### src/rtl/cache_bus_pkg.sv
// rtl/cache_bus_pkg.sv - shared constants and responder state type for the cache line bus
//
// Purpose: constants of the cache-to-arbiter line protocol (rw flag encoding,
// tag width, beats per line, line size) and the responder state enum.
// Ports: none (package).
package cache_bus_pkg;

  localparam logic READ       = 1'b1;
  localparam logic WRITE      = 1'b0;
  localparam int   TAGWIDTH   = 13;
  localparam int   BEATS      = 8;
  localparam int   LINE_BYTES = 64;

  typedef enum logic [2:0] {
    ST_IDLE,
    ST_RD_FILL,
    ST_WR_COLLECT,
    ST_WR_FLUSH,
    ST_WR_DONE
  } resp_state_e;

endpackage

### src/rtl/line_buffer.sv
// rtl/line_buffer.sv - one-line write-back data buffer (BEATS x WORDSIZE)
//
// Purpose: holds the data words of a write-back between collection and flush.
// Ports:
//   clk      clock
//   we_i     write enable
//   waddr_i  write word index
//   wdata_i  write word
//   raddr_i  read word index
//   rdata_o  read word (combinational)
module line_buffer #(
  parameter  int WORDSIZE = 64,
  parameter  int BEATS    = 8,
  localparam int IDXW     = $clog2(BEATS)
) (
  input  logic                clk,
  input  logic                we_i,
  input  logic [IDXW-1:0]     waddr_i,
  input  logic [WORDSIZE-1:0] wdata_i,
  input  logic [IDXW-1:0]     raddr_i,
  output logic [WORDSIZE-1:0] rdata_o
);

  // Pure storage: contents are only meaningful once written, so no reset.
  logic [WORDSIZE-1:0] words_q [BEATS];

  always_ff @(posedge clk) begin
    if (we_i) begin
      words_q[waddr_i] <= wdata_i;
    end
  end

  assign rdata_o = words_q[raddr_i];

endmodule

### src/rtl/line_fill_responder.sv
// rtl/line_fill_responder.sv - cache line fill / write-back responder on a word memory port
//
// Purpose: accepts line-fill reads and line write-backs from an L1 cache and
// turns each into BEATS word accesses on the memory port; fill data returns
// to the cache as single-cycle beats, write-backs end with a writeack pulse.
// Ports:
//   clk, reset                     clock, synchronous active-high reset
//   reqcyc/reqack/req/reqtag       cache request side (reqack one pulse per beat)
//   respcyc/respack/resp/resptag   fill beat return (respack never stalls)
//   writeack                       write-back committed pulse
//   mem_req/mem_we/mem_addr/mem_wdata/mem_gnt   word access request
//   mem_rvalid/mem_rdata           in-order read data return
module line_fill_responder #(
  parameter int WORDSIZE = 64,
  parameter int TAGWIDTH = cache_bus_pkg::TAGWIDTH,
  parameter int BEATS    = cache_bus_pkg::BEATS
) (
  input  logic                clk,
  input  logic                reset,
  input  logic                reqcyc,
  output logic                reqack,
  input  logic [WORDSIZE-1:0] req,
  input  logic [TAGWIDTH-1:0] reqtag,
  output logic                respcyc,
  input  logic                respack,
  output logic [WORDSIZE-1:0] resp,
  output logic [TAGWIDTH-1:0] resptag,
  output logic                writeack,
  output logic                mem_req,
  output logic                mem_we,
  output logic [WORDSIZE-1:0] mem_addr,
  output logic [WORDSIZE-1:0] mem_wdata,
  input  logic                mem_gnt,
  input  logic                mem_rvalid,
  input  logic [WORDSIZE-1:0] mem_rdata
);
  import cache_bus_pkg::*;

  localparam int LINEW = $clog2(LINE_BYTES);
  localparam int IDXW  = $clog2(BEATS);
  localparam int OFSW  = LINEW - IDXW;
  localparam int CNTW  = IDXW + 1;
  localparam logic [CNTW-1:0] LAST = CNTW'(BEATS - 1);
  localparam logic [CNTW-1:0] FULL = CNTW'(BEATS);

  resp_state_e state_q, state_d;

  // Only the line-aligned part of the address is kept; word offsets come
  // from the issue counter, so an access can never carry out of the line.
  logic [WORDSIZE-LINEW-1:0] base_q, base_d;
  logic [TAGWIDTH-1:0]       tag_q, tag_d;
  logic [CNTW-1:0]           icnt_q, icnt_d;
  logic [CNTW-1:0]           rcnt_q, rcnt_d;
  logic [CNTW-1:0]           wcnt_q, wcnt_d;
  logic                      reqack_q, reqack_d;
  logic                      respcyc_q, respcyc_d;
  logic [WORDSIZE-1:0]       resp_q, resp_d;
  logic [TAGWIDTH-1:0]       resptag_q, resptag_d;

  logic                      accept;
  logic                      grant;
  logic                      buf_we;
  logic [WORDSIZE-1:0]       buf_rdata;

  logic unused_respack;
  assign unused_respack = respack;

  // A beat is sampled only while reqack is low, so each beat costs at least
  // two cycles and reqack can never be high twice in a row.
  assign accept = reqcyc && !reqack_q;
  assign grant  = mem_req && mem_gnt;

  line_buffer #(
    .WORDSIZE (WORDSIZE),
    .BEATS    (BEATS)
  ) u_line_buffer (
    .clk     (clk),
    .we_i    (buf_we),
    .waddr_i (wcnt_q[IDXW-1:0]),
    .wdata_i (req),
    .raddr_i (icnt_q[IDXW-1:0]),
    .rdata_o (buf_rdata)
  );

  // State register
  always_ff @(posedge clk) begin
    if (reset) begin
      state_q <= ST_IDLE;
    end else begin
      state_q <= state_d;
    end
  end

  // Next-state logic
  always_comb begin
    state_d = state_q;
    unique case (state_q)
      ST_IDLE: begin
        if (accept) begin
          unique case (reqtag[TAGWIDTH-1])
            READ:  state_d = ST_RD_FILL;
            WRITE: state_d = ST_WR_COLLECT;
          endcase
        end
      end
      ST_RD_FILL: begin
        if (mem_rvalid && rcnt_q == LAST) state_d = ST_IDLE;
      end
      ST_WR_COLLECT: begin
        if (accept && wcnt_q == LAST) state_d = ST_WR_FLUSH;
      end
      ST_WR_FLUSH: begin
        if (grant && icnt_q == LAST) state_d = ST_WR_DONE;
      end
      ST_WR_DONE: state_d = ST_IDLE;
      default:    state_d = ST_IDLE;
    endcase
  end

  // Output logic: memory port and writeack follow the state directly
  always_comb begin
    mem_req   = 1'b0;
    mem_we    = 1'b0;
    mem_addr  = '0;
    mem_wdata = '0;
    writeack  = 1'b0;
    unique case (state_q)
      ST_RD_FILL: begin
        mem_req = (icnt_q < FULL);
      end
      ST_WR_FLUSH: begin
        mem_req   = (icnt_q < FULL);
        mem_we    = mem_req;
        mem_wdata = mem_req ? buf_rdata : '0;
      end
      ST_WR_DONE: writeack = 1'b1;
      default: ;
    endcase
    if (mem_req) begin
      mem_addr = {base_q, icnt_q[IDXW-1:0], {OFSW{1'b0}}};
    end
  end

  // Datapath next-state: latches, counters, registered handshake outputs
  always_comb begin
    base_d    = base_q;
    tag_d     = tag_q;
    icnt_d    = icnt_q;
    rcnt_d    = rcnt_q;
    wcnt_d    = wcnt_q;
    reqack_d  = 1'b0;
    respcyc_d = 1'b0;
    resp_d    = resp_q;
    resptag_d = resptag_q;
    buf_we    = 1'b0;
    unique case (state_q)
      ST_IDLE: begin
        if (accept) begin
          base_d   = req[WORDSIZE-1:LINEW];
          tag_d    = reqtag;
          reqack_d = 1'b1;
          icnt_d   = '0;
          rcnt_d   = '0;
          wcnt_d   = '0;
        end
      end
      ST_RD_FILL: begin
        if (grant) icnt_d = icnt_q + CNTW'(1);
        if (mem_rvalid) begin
          respcyc_d = 1'b1;
          resp_d    = mem_rdata;
          resptag_d = tag_q;
          rcnt_d    = rcnt_q + CNTW'(1);
        end
      end
      ST_WR_COLLECT: begin
        if (accept) begin
          buf_we   = 1'b1;
          reqack_d = 1'b1;
          wcnt_d   = wcnt_q + CNTW'(1);
        end
      end
      ST_WR_FLUSH: begin
        if (grant) icnt_d = icnt_q + CNTW'(1);
      end
      default: ;
    endcase
  end

  always_ff @(posedge clk) begin
    if (reset) begin
      base_q    <= '0;
      tag_q     <= '0;
      icnt_q    <= '0;
      rcnt_q    <= '0;
      wcnt_q    <= '0;
      reqack_q  <= 1'b0;
      respcyc_q <= 1'b0;
      resp_q    <= '0;
      resptag_q <= '0;
    end else begin
      base_q    <= base_d;
      tag_q     <= tag_d;
      icnt_q    <= icnt_d;
      rcnt_q    <= rcnt_d;
      wcnt_q    <= wcnt_d;
      reqack_q  <= reqack_d;
      respcyc_q <= respcyc_d;
      resp_q    <= resp_d;
      resptag_q <= resptag_d;
    end
  end

  assign reqack  = reqack_q;
  assign respcyc = respcyc_q;
  assign resp    = resp_q;
  assign resptag = resptag_q;

endmodule

### config.mk
export PLATFORM = asap7
export DESIGN_NAME = line_fill_responder
export DESIGN_NICKNAME = d
export VERILOG_FILES = /design/src/rtl/cache_bus_pkg.sv /design/src/rtl/line_buffer.sv /design/src/rtl/line_fill_responder.sv
export SDC_FILE = /design/constraint.sdc
export NUM_CORES = 1
export LEC_CHECK = 0
export ABC_CLOCK_PERIOD_IN_PS = 280
export BUFFER_PORTS_ARGS = -buffer_cell BUFx2_ASAP7_75t_R
export CAP_MARGIN = 20
export CORE_MARGIN = 1.2
export CORE_UTILIZATION = 40
export CORNER = BC
export DETAILED_ROUTE_END_ITERATION = 8
export PLACE_DENSITY = 0.67
export SETUP_SLACK_MARGIN = 5.0
export SKIP_LAST_GASP = 1
export SLEW_MARGIN = 40
export SYNTH_ARGS = -nofsm -noshare
export SYNTH_HDL_FRONTEND = slang
export SYNTH_SLANG_ARGS = --single-unit
### constraint.sdc
# times in ps, capacitances in fF
create_clock -name clk -period 280 [get_ports clk]
set_clock_uncertainty 5 [all_clocks]
set_input_delay 42 -clock clk [delete_from_list [all_inputs] [get_ports clk]]
set_output_delay 42 -clock clk [all_outputs]
set_load 2 [all_outputs]
==> results.tsv, run 1 <==
metric	value	unit
die_y	36.0	um
finish.net_count	4252	
netlist_instances	3576	
stdcell_area	536	um2
grt_pass1_vias	29200	
period_needed	359	ps
dr.max_layer_used	M7	
synth.distinct_cells	30	
avgSynthCellArea	0.127	um2
maxCapViolCount	0	
drt_iter0_drc	843	
min_to	u_line_buffer.words_q[5][10]$_DFFE_PP_	
root_buffer	BUFx8	
power.leakage	420	nW
dp.cells	4007	
crit_type	register to primary output	
yosys_warnings	1	
yosys_register_bits	680	
post-dp-hpwl	6690	um
syn_area	453	um2
relSlewSlack	46.1	%
required	233	ps
ios	357	
drcViolationCount	0	
cpMaxStageDelayCell	DFFHQNx3	
seq_area_frac_synth	43.8	%
grt_max_degree	123	
globalplace.congestion	0.554	
worst_setup_path_end_kind	primary output	
clkSlewWorstSetupHoldPaths	15	ps
reg2reg_from	state_q[2]$_SDFFE_PP0P_	
core-area	1120	um2
path_max_fanout	32	
hold_class	primary input to register	
clk_latency	76	ps
path_cells	INVx1 -> BUFx3 -> OA211x2 -> AO21x1 -> OA211x2 -> BUFx2	
initial_utilization	40.3	%
worst_pin_slew	173	ps
clock_path_buffers	3	
crit_family	compound AO/OA/AOI/OAI gates	
rows	124	
setup_viol	109	
syn2layout_area_growth	18.3	%
cpPeakStageDelay	59	ps
finalCritPeriodShare	128	%
path_buf_inv	3	
hold_start	req[10]	
violations	setup timing	
ant_nets	0	
cts-htree-levels	2	
wl_m3	5510	um
rsz0062_at_grt	yes	
max_freq	2.79	GHz
vias_per_cell	7.60	
vdd_ir_drop_max	0.00645	V
dr_wl_m4	1310	um
r2r-end	u_line_buffer.words_q[7][55]$_DFFE_PP_	
grt_pass1_wl	16700	um
die_w	36.0	um
routed_wl	11900	um
outcome	complete, but fails checks	
final_util	47.6	%
n_antenna_cell	0	
drive_gt1_share	47.9	%
avgRoutedWirePerCell	2.67	um
wl_m2	4750	um
cts_tree	done	
die-area	1300	um2
clock-sinks	680	
grt_remaining_overflow	0	
worst-r2r-cell-count	7	
port_buffers	352	
final_cells	4444	
r2r_setup_slack	15	ps
cpMostUsedCell	OA211x2	
layout_setup_ws	-78.9	ps
track_usage	10.0	%
dpl_cell_area	473	um2
numCtsBuffers	37	
startpoint_type	register	
drt-pass1-iter-count	4	
p_per_area	17900	nW/um2
drv_slew	0	
hold_depth	4	
dr_total_vias	33800	
critPathArrivalTime	312	ps
final-hold-violation-count	0	
layout make-up:
| cell class | instances | area (um2) |
|---|---|---|
| Timing Repair Buffer | 839 | 83.3 |
| Tap cell | 311 | 9.07 |
| Fill cell | 5382 | 589 |
| Inverter | 368 | 16.2 |
| Clock buffer | 61 | 15.2 |
| Clock inverter | 6 | 0.612 |
| Sequential cell | 680 | 198 |
| Tie cell | 3 | 0.131 |
| Multi-Input combinational cell | 2176 | 213 |
layout by cell type (no fill, tap or decap), types with 122 or more instances in the layout:
cell type,count
BUFx2,557
NAND2x1,424
NOR2x1,167
AO21x1,297
OR2x2,142
INVx1,363
DFFHQNx1,676
BUFx3,122
OA21x2,265
OA211x2,408
metal layers:
| layer | up-vias | GRT usage, % |
|---|---|---|
| M1 | 12800 | - |
| M2 | 18600 | 24.5 |
| M3 | 2081 | 19.5 |
| M4 | 267 | 3.21 |
| M5 | 2 | 1.88 |
| M6 | 2 | 0 |
| M7 | - | 0 |
worst max-delay path by stage:
stage | startpoint | to | slack (ps) | cells after the start
3_5_place_dp | register | mem_wdata[17] | 19 | 7
3_3_place_gp | register | mem_wdata[41] | 18 | 6
6_report | register | mem_wdata[4] | -79 | 6
2_1_floorplan | state_q[2]$_SDFFE_PP0P_ | mem_wdata[28] | 42 | 8
4_1_cts | register | mem_wdata[0] | -61 | 6
5_1_grt | register | mem_wdata[2] | -84 | 6
cell usage after synthesis:
cell type	n	area [um2]
AO22x1	1	0.131
DFFHQNx1	680	198
BUFx3	27	2.36
BUFx6f	28	4.08
AO21x2	94	9.59
BUFx2	286	20.8
AND5x1	2	0.233
XOR2x2	1	0.160
AO21x1	297	26.0
BUFx12f	9	2.36
NOR2x1	227	19.9
INVx1	367	16.1
OAI21x1	5	0.583
NAND2x1	430	37.6
NAND2x2	1	0.146
TIELOx1	1	0.0437
AOI21x1	2	0.233
AND3x4	1	0.204
OA211x2	408	47.6
AND3x2	3	0.306
INVx3	1	0.0729
OA21x2	265	27.0
AOI221x1	2	0.408
AND4x1	2	0.204
OR4x1	9	0.919
AND2x2	73	6.39
OR3x1	106	9.27
OR2x2	142	12.4
BUFx4f	1	0.117
AND3x1	105	9.19
sequential cells by signal (all words and copies together) (netlist names), named ones only:
name and flops:
wcnt_q 4, resptag 13, tag_q 13, base_q 58, u_line_buffer.words_q 512, state_q 3, icnt_q 4, respcyc 1
reqack 1, resp 64, rcnt_q 4
report_power, final:
group          switching [mW]  leakage [nW]  internal [mW]  total (mW)
logic                   0.871           301           1.30        2.17
clock network            1.34          15.4           1.52        2.86
registers               0.260           103           4.28        4.54
total                    2.47           420           7.10        9.57
repair_timing:
action / 4_1_cts / 5_1_grt
gates cloned: 8 / 34
resized for setup: 47 / 305
setup buffers: 12 / 40
hold buffers: 276 / 0
pin swaps: 6 / 73
hold endpoints to repair: 659 / 0
endpoints found under the setup margin: 125 / 125
cell families (layout without fill, tap and decap cells):
| group | count (synthesis) | count (layout) | share of synthesized area [%] |
|---|---|---|---|
| other | 1 | 3 | 0.00966 |
| and+or+nand+nor | 1101 | 1101 | 21.4 |
| DFF | 680 | 680 | 43.8 |
| xor gates and xnor gates | 1 | 1 | 0.0354 |
| buffers and inverters | 719 | 1274 | 10.1 |
| AOI/OAI and AO/OA | 1074 | 1074 | 24.6 |
metrics by stage:
| stage | power (mW) | hold WS [ps] | TNS (ps) | setup slack (ps) |
|---|---|---|---|---|
| after floorplan | 6.22 | 38.6 | 0 | 41.9 |
| final | 9.57 | 7.38 | -4264 | -78.9 |
| after global placement | 6.47 | 39.6 | 0 | 17.7 |
| after detailed placement | 6.48 | 39.5 | 0 | 18.7 |
| after global routing | 9.79 | 2.28 | -5422 | -83.5 |
| after CTS | 9.36 | 0.327 | -5236 | -61.2 |
worst register-to-register path: stages (launching register included):
cell and delay [ps]:
DFFHQNx1 42, BUFx3 19, AND4x1 37, AND3x4 27, BUFx6f 25, NAND2x2 25, BUFx6f 21, OA21x2 57
No activity file was read; power rests on OpenSTA's default activity.
==> inputs of run 2 (changes only) <==
--- a/config.mk
+++ b/config.mk
@@ -12,6 +12,7 @@
 export CORE_UTILIZATION = 40
 export CORNER = BC
 export DETAILED_ROUTE_END_ITERATION = 8
+export MAX_ROUTING_LAYER = M5
 export PLACE_DENSITY = 0.67
 export SETUP_SLACK_MARGIN = 5.0
 export SKIP_LAST_GASP = 1
==> run 2 against run 1 <==
The run still ends with setup timing unresolved. Combinational power is 2% lower. Non-clock buffer count fell by 11. Highest routed layer is now M5. Power down 0.51%. Worst setup slack gained 5.4 ps. Register-to-register slack hardly changed. Clock-buffer cell count fell by 3. Fmax is 1.5% higher. Largest power group unchanged. First-iteration DRC count is 4.4% lower.
==> results.tsv, run 2 (synthesis gave the netlist of run 1 again) <==
metric	value	unit
die-area	1300	um2
drt-pass1-iter-count	4	
clock_path_buffers	3	
track_usage	13.1	%
p_per_area	17900	nW/um2
dr_wl_m4	1230	um
finalCritPeriodShare	126	%
post-dp-hpwl	6700	um
worst_setup_path_end_kind	primary output	
vias_per_cell	7.56	
power.leakage	411	nW
drv_slew	0	
drive_gt1_share	47.5	%
setup_viol	116	
cts_tree	done	
globalplace.congestion	0.609	
largest-register	u_line_buffer.words_q	
power_switching	2.46	mW
initial_utilization	40.3	%
dr_total_vias	33500	
final_cell_mix	675 x DFFHQNx1, 562 x BUFx2, 422 x NAND2x1, 408 x OA211x2, 362 x INVx1	
cpMaxStageDelayCell	DFFHQNx3	
drt_iter0_drc	806	
critPathArrivalTime	307	ps
syn2layout_area_growth	17.3	%
grt_max_degree	86	
finish.net_count	4241	
cpMostUsedCell	OA211x2	
ant_nets	0	
rows	124	
rsz0062_at_grt	yes	
vdd_ir_drop_max	0.00657	V
violations	setup timing	
drcViolationCount	0	
n_antenna_cell	0	
dpl_cell_area	473	um2
final-hold-violation-count	0	
stdcell_area	531	um2
max_freq	2.83	GHz
grt_pass1_wl	16600	um
path_buf_inv	4	
hold_class	primary input to register	
die_w	36.0	um
port_buffers	352	
clkSlewWorstSetupHoldPaths	18	ps
power	9.52	mW
pre_cts_ws	10.7	ps
path_max_fanout	32	
final_util	47.2	%
clock-sinks	680	
avgRoutedWirePerCell	2.68	um
grt_remaining_overflow	0	
die_y	36.0	um
wl_m2	4900	um
p_seq_share	47.6	%
hold_slack	7.24	ps
path_cells	BUFx6f -> INVx5 -> BUFx12f -> OA211x2 -> OR3x1 -> OA211x2 -> BUFx3	
relSlewSlack	58.9	%
power_frac_clock	30.1	%
routed_wl	11900	um
swShare	25.8	%
root_buffer	BUFx8	
period_needed	354	ps
layout_setup_ws	-73.5	ps
cpPeakStageDelay	55	ps
crit_type	register to primary output	
maxCapViolCount	0	
p_int	7.06	mW
final_common_cell	DFFHQNx1	
required	233	ps
numCtsBuffers	37	
ios	357	
crit_family	compound AO/OA/AOI/OAI gates	
largest_reg_flops	512	
pwr-share-comb	22.3	%
core-area	1120	um2
outcome	complete, but fails checks	
grt_pass1_vias	28600	
worst_pin_slew	132	ps
clk_latency	76	ps
cts-htree-levels	2	
startpoint_type	register	
wl_m3	5460	um
run 2: changes by cell type in the layout (fill, tap and decap cells not counted), sizes merged:
cell / previous run / this run
BUF: 900 / 886
CKINVDC: 0 / 1
INV: 374 / 375
run 2: worst min-delay path: stages:
cell,delay (ps)
BUFx2,11
BUFx2,12
OR2x2,15
OA211x2,23
run 2: cell type report:
| class | instances | area, um2 |
|---|---|---|
| inverters | 368 | 16.2 |
| flip-flops and latches | 680 | 198 |
| clock buffers | 58 | 15.1 |
| tie cells | 3 | 0.131 |
| clock inverters | 8 | 0.991 |
| repair buffers | 828 | 79.3 |
| well taps | 311 | 9.07 |
| fillers | 5373 | 593 |
| multi-input cells | 2176 | 212 |
run 2: power by group through the flow:
stage	sequential, mW	clock, mW	combinational [mW]
finish	4.54	2.86	2.12
global route	4.55	2.97	2.20
floorplan	4.63	0	1.59
global placement	4.65	0	1.82
detailed placement	4.65	0	1.83
CTS	4.52	2.88	1.97
run 2: timing repair:
item                                   4_1_cts  5_1_grt
pin swaps                                   19       79
setup endpoints to repair                  126      126
hold buffers                               278        1
resized for setup                           43      260
cloned                                       9       31
setup buffers                               12       27
endpoints found under the hold margin      658        1
run 2: worst paths after layout:
path | startpoint | endpoint | slack (ps) | cells past startpoint
max | register | mem_wdata[30] | -74 | 7
min reg2reg | u_line_buffer.words_q[4][31]$_DFFE_PP_ | u_line_buffer.words_q[4][31]$_DFFE_PP_ | 40 | 2
min | mem_rdata[45] | resp[45]$_SDFFE_PP0P_ | 7 | 4
max reg2reg | state_q[2]$_SDFFE_PP0P_ | u_line_buffer.words_q[4][59]$_DFFE_PP_ | 15 | 7
run 2: per-stage QoR:
stage | instances | TNS, ps
final | 4432 | -3797
after global routing | 4432 | -5248
after CTS | 4376 | -4390
after detailed placement | 4011 | 0
after global placement | 4011 | 0
after floorplan | 3578 | 0
run 2: routing by layer:
layer  part of all wire [%]  GRT usage [%]  vias to the layer above
M1                        -              -                    12800
M2                       41           24.5                    18500
M3                       46           19.7                     1998
M4                       10           3.05                      251
M5                      2.3           1.75                        0
M6                        0              -                        0
M7                        0              -                        -
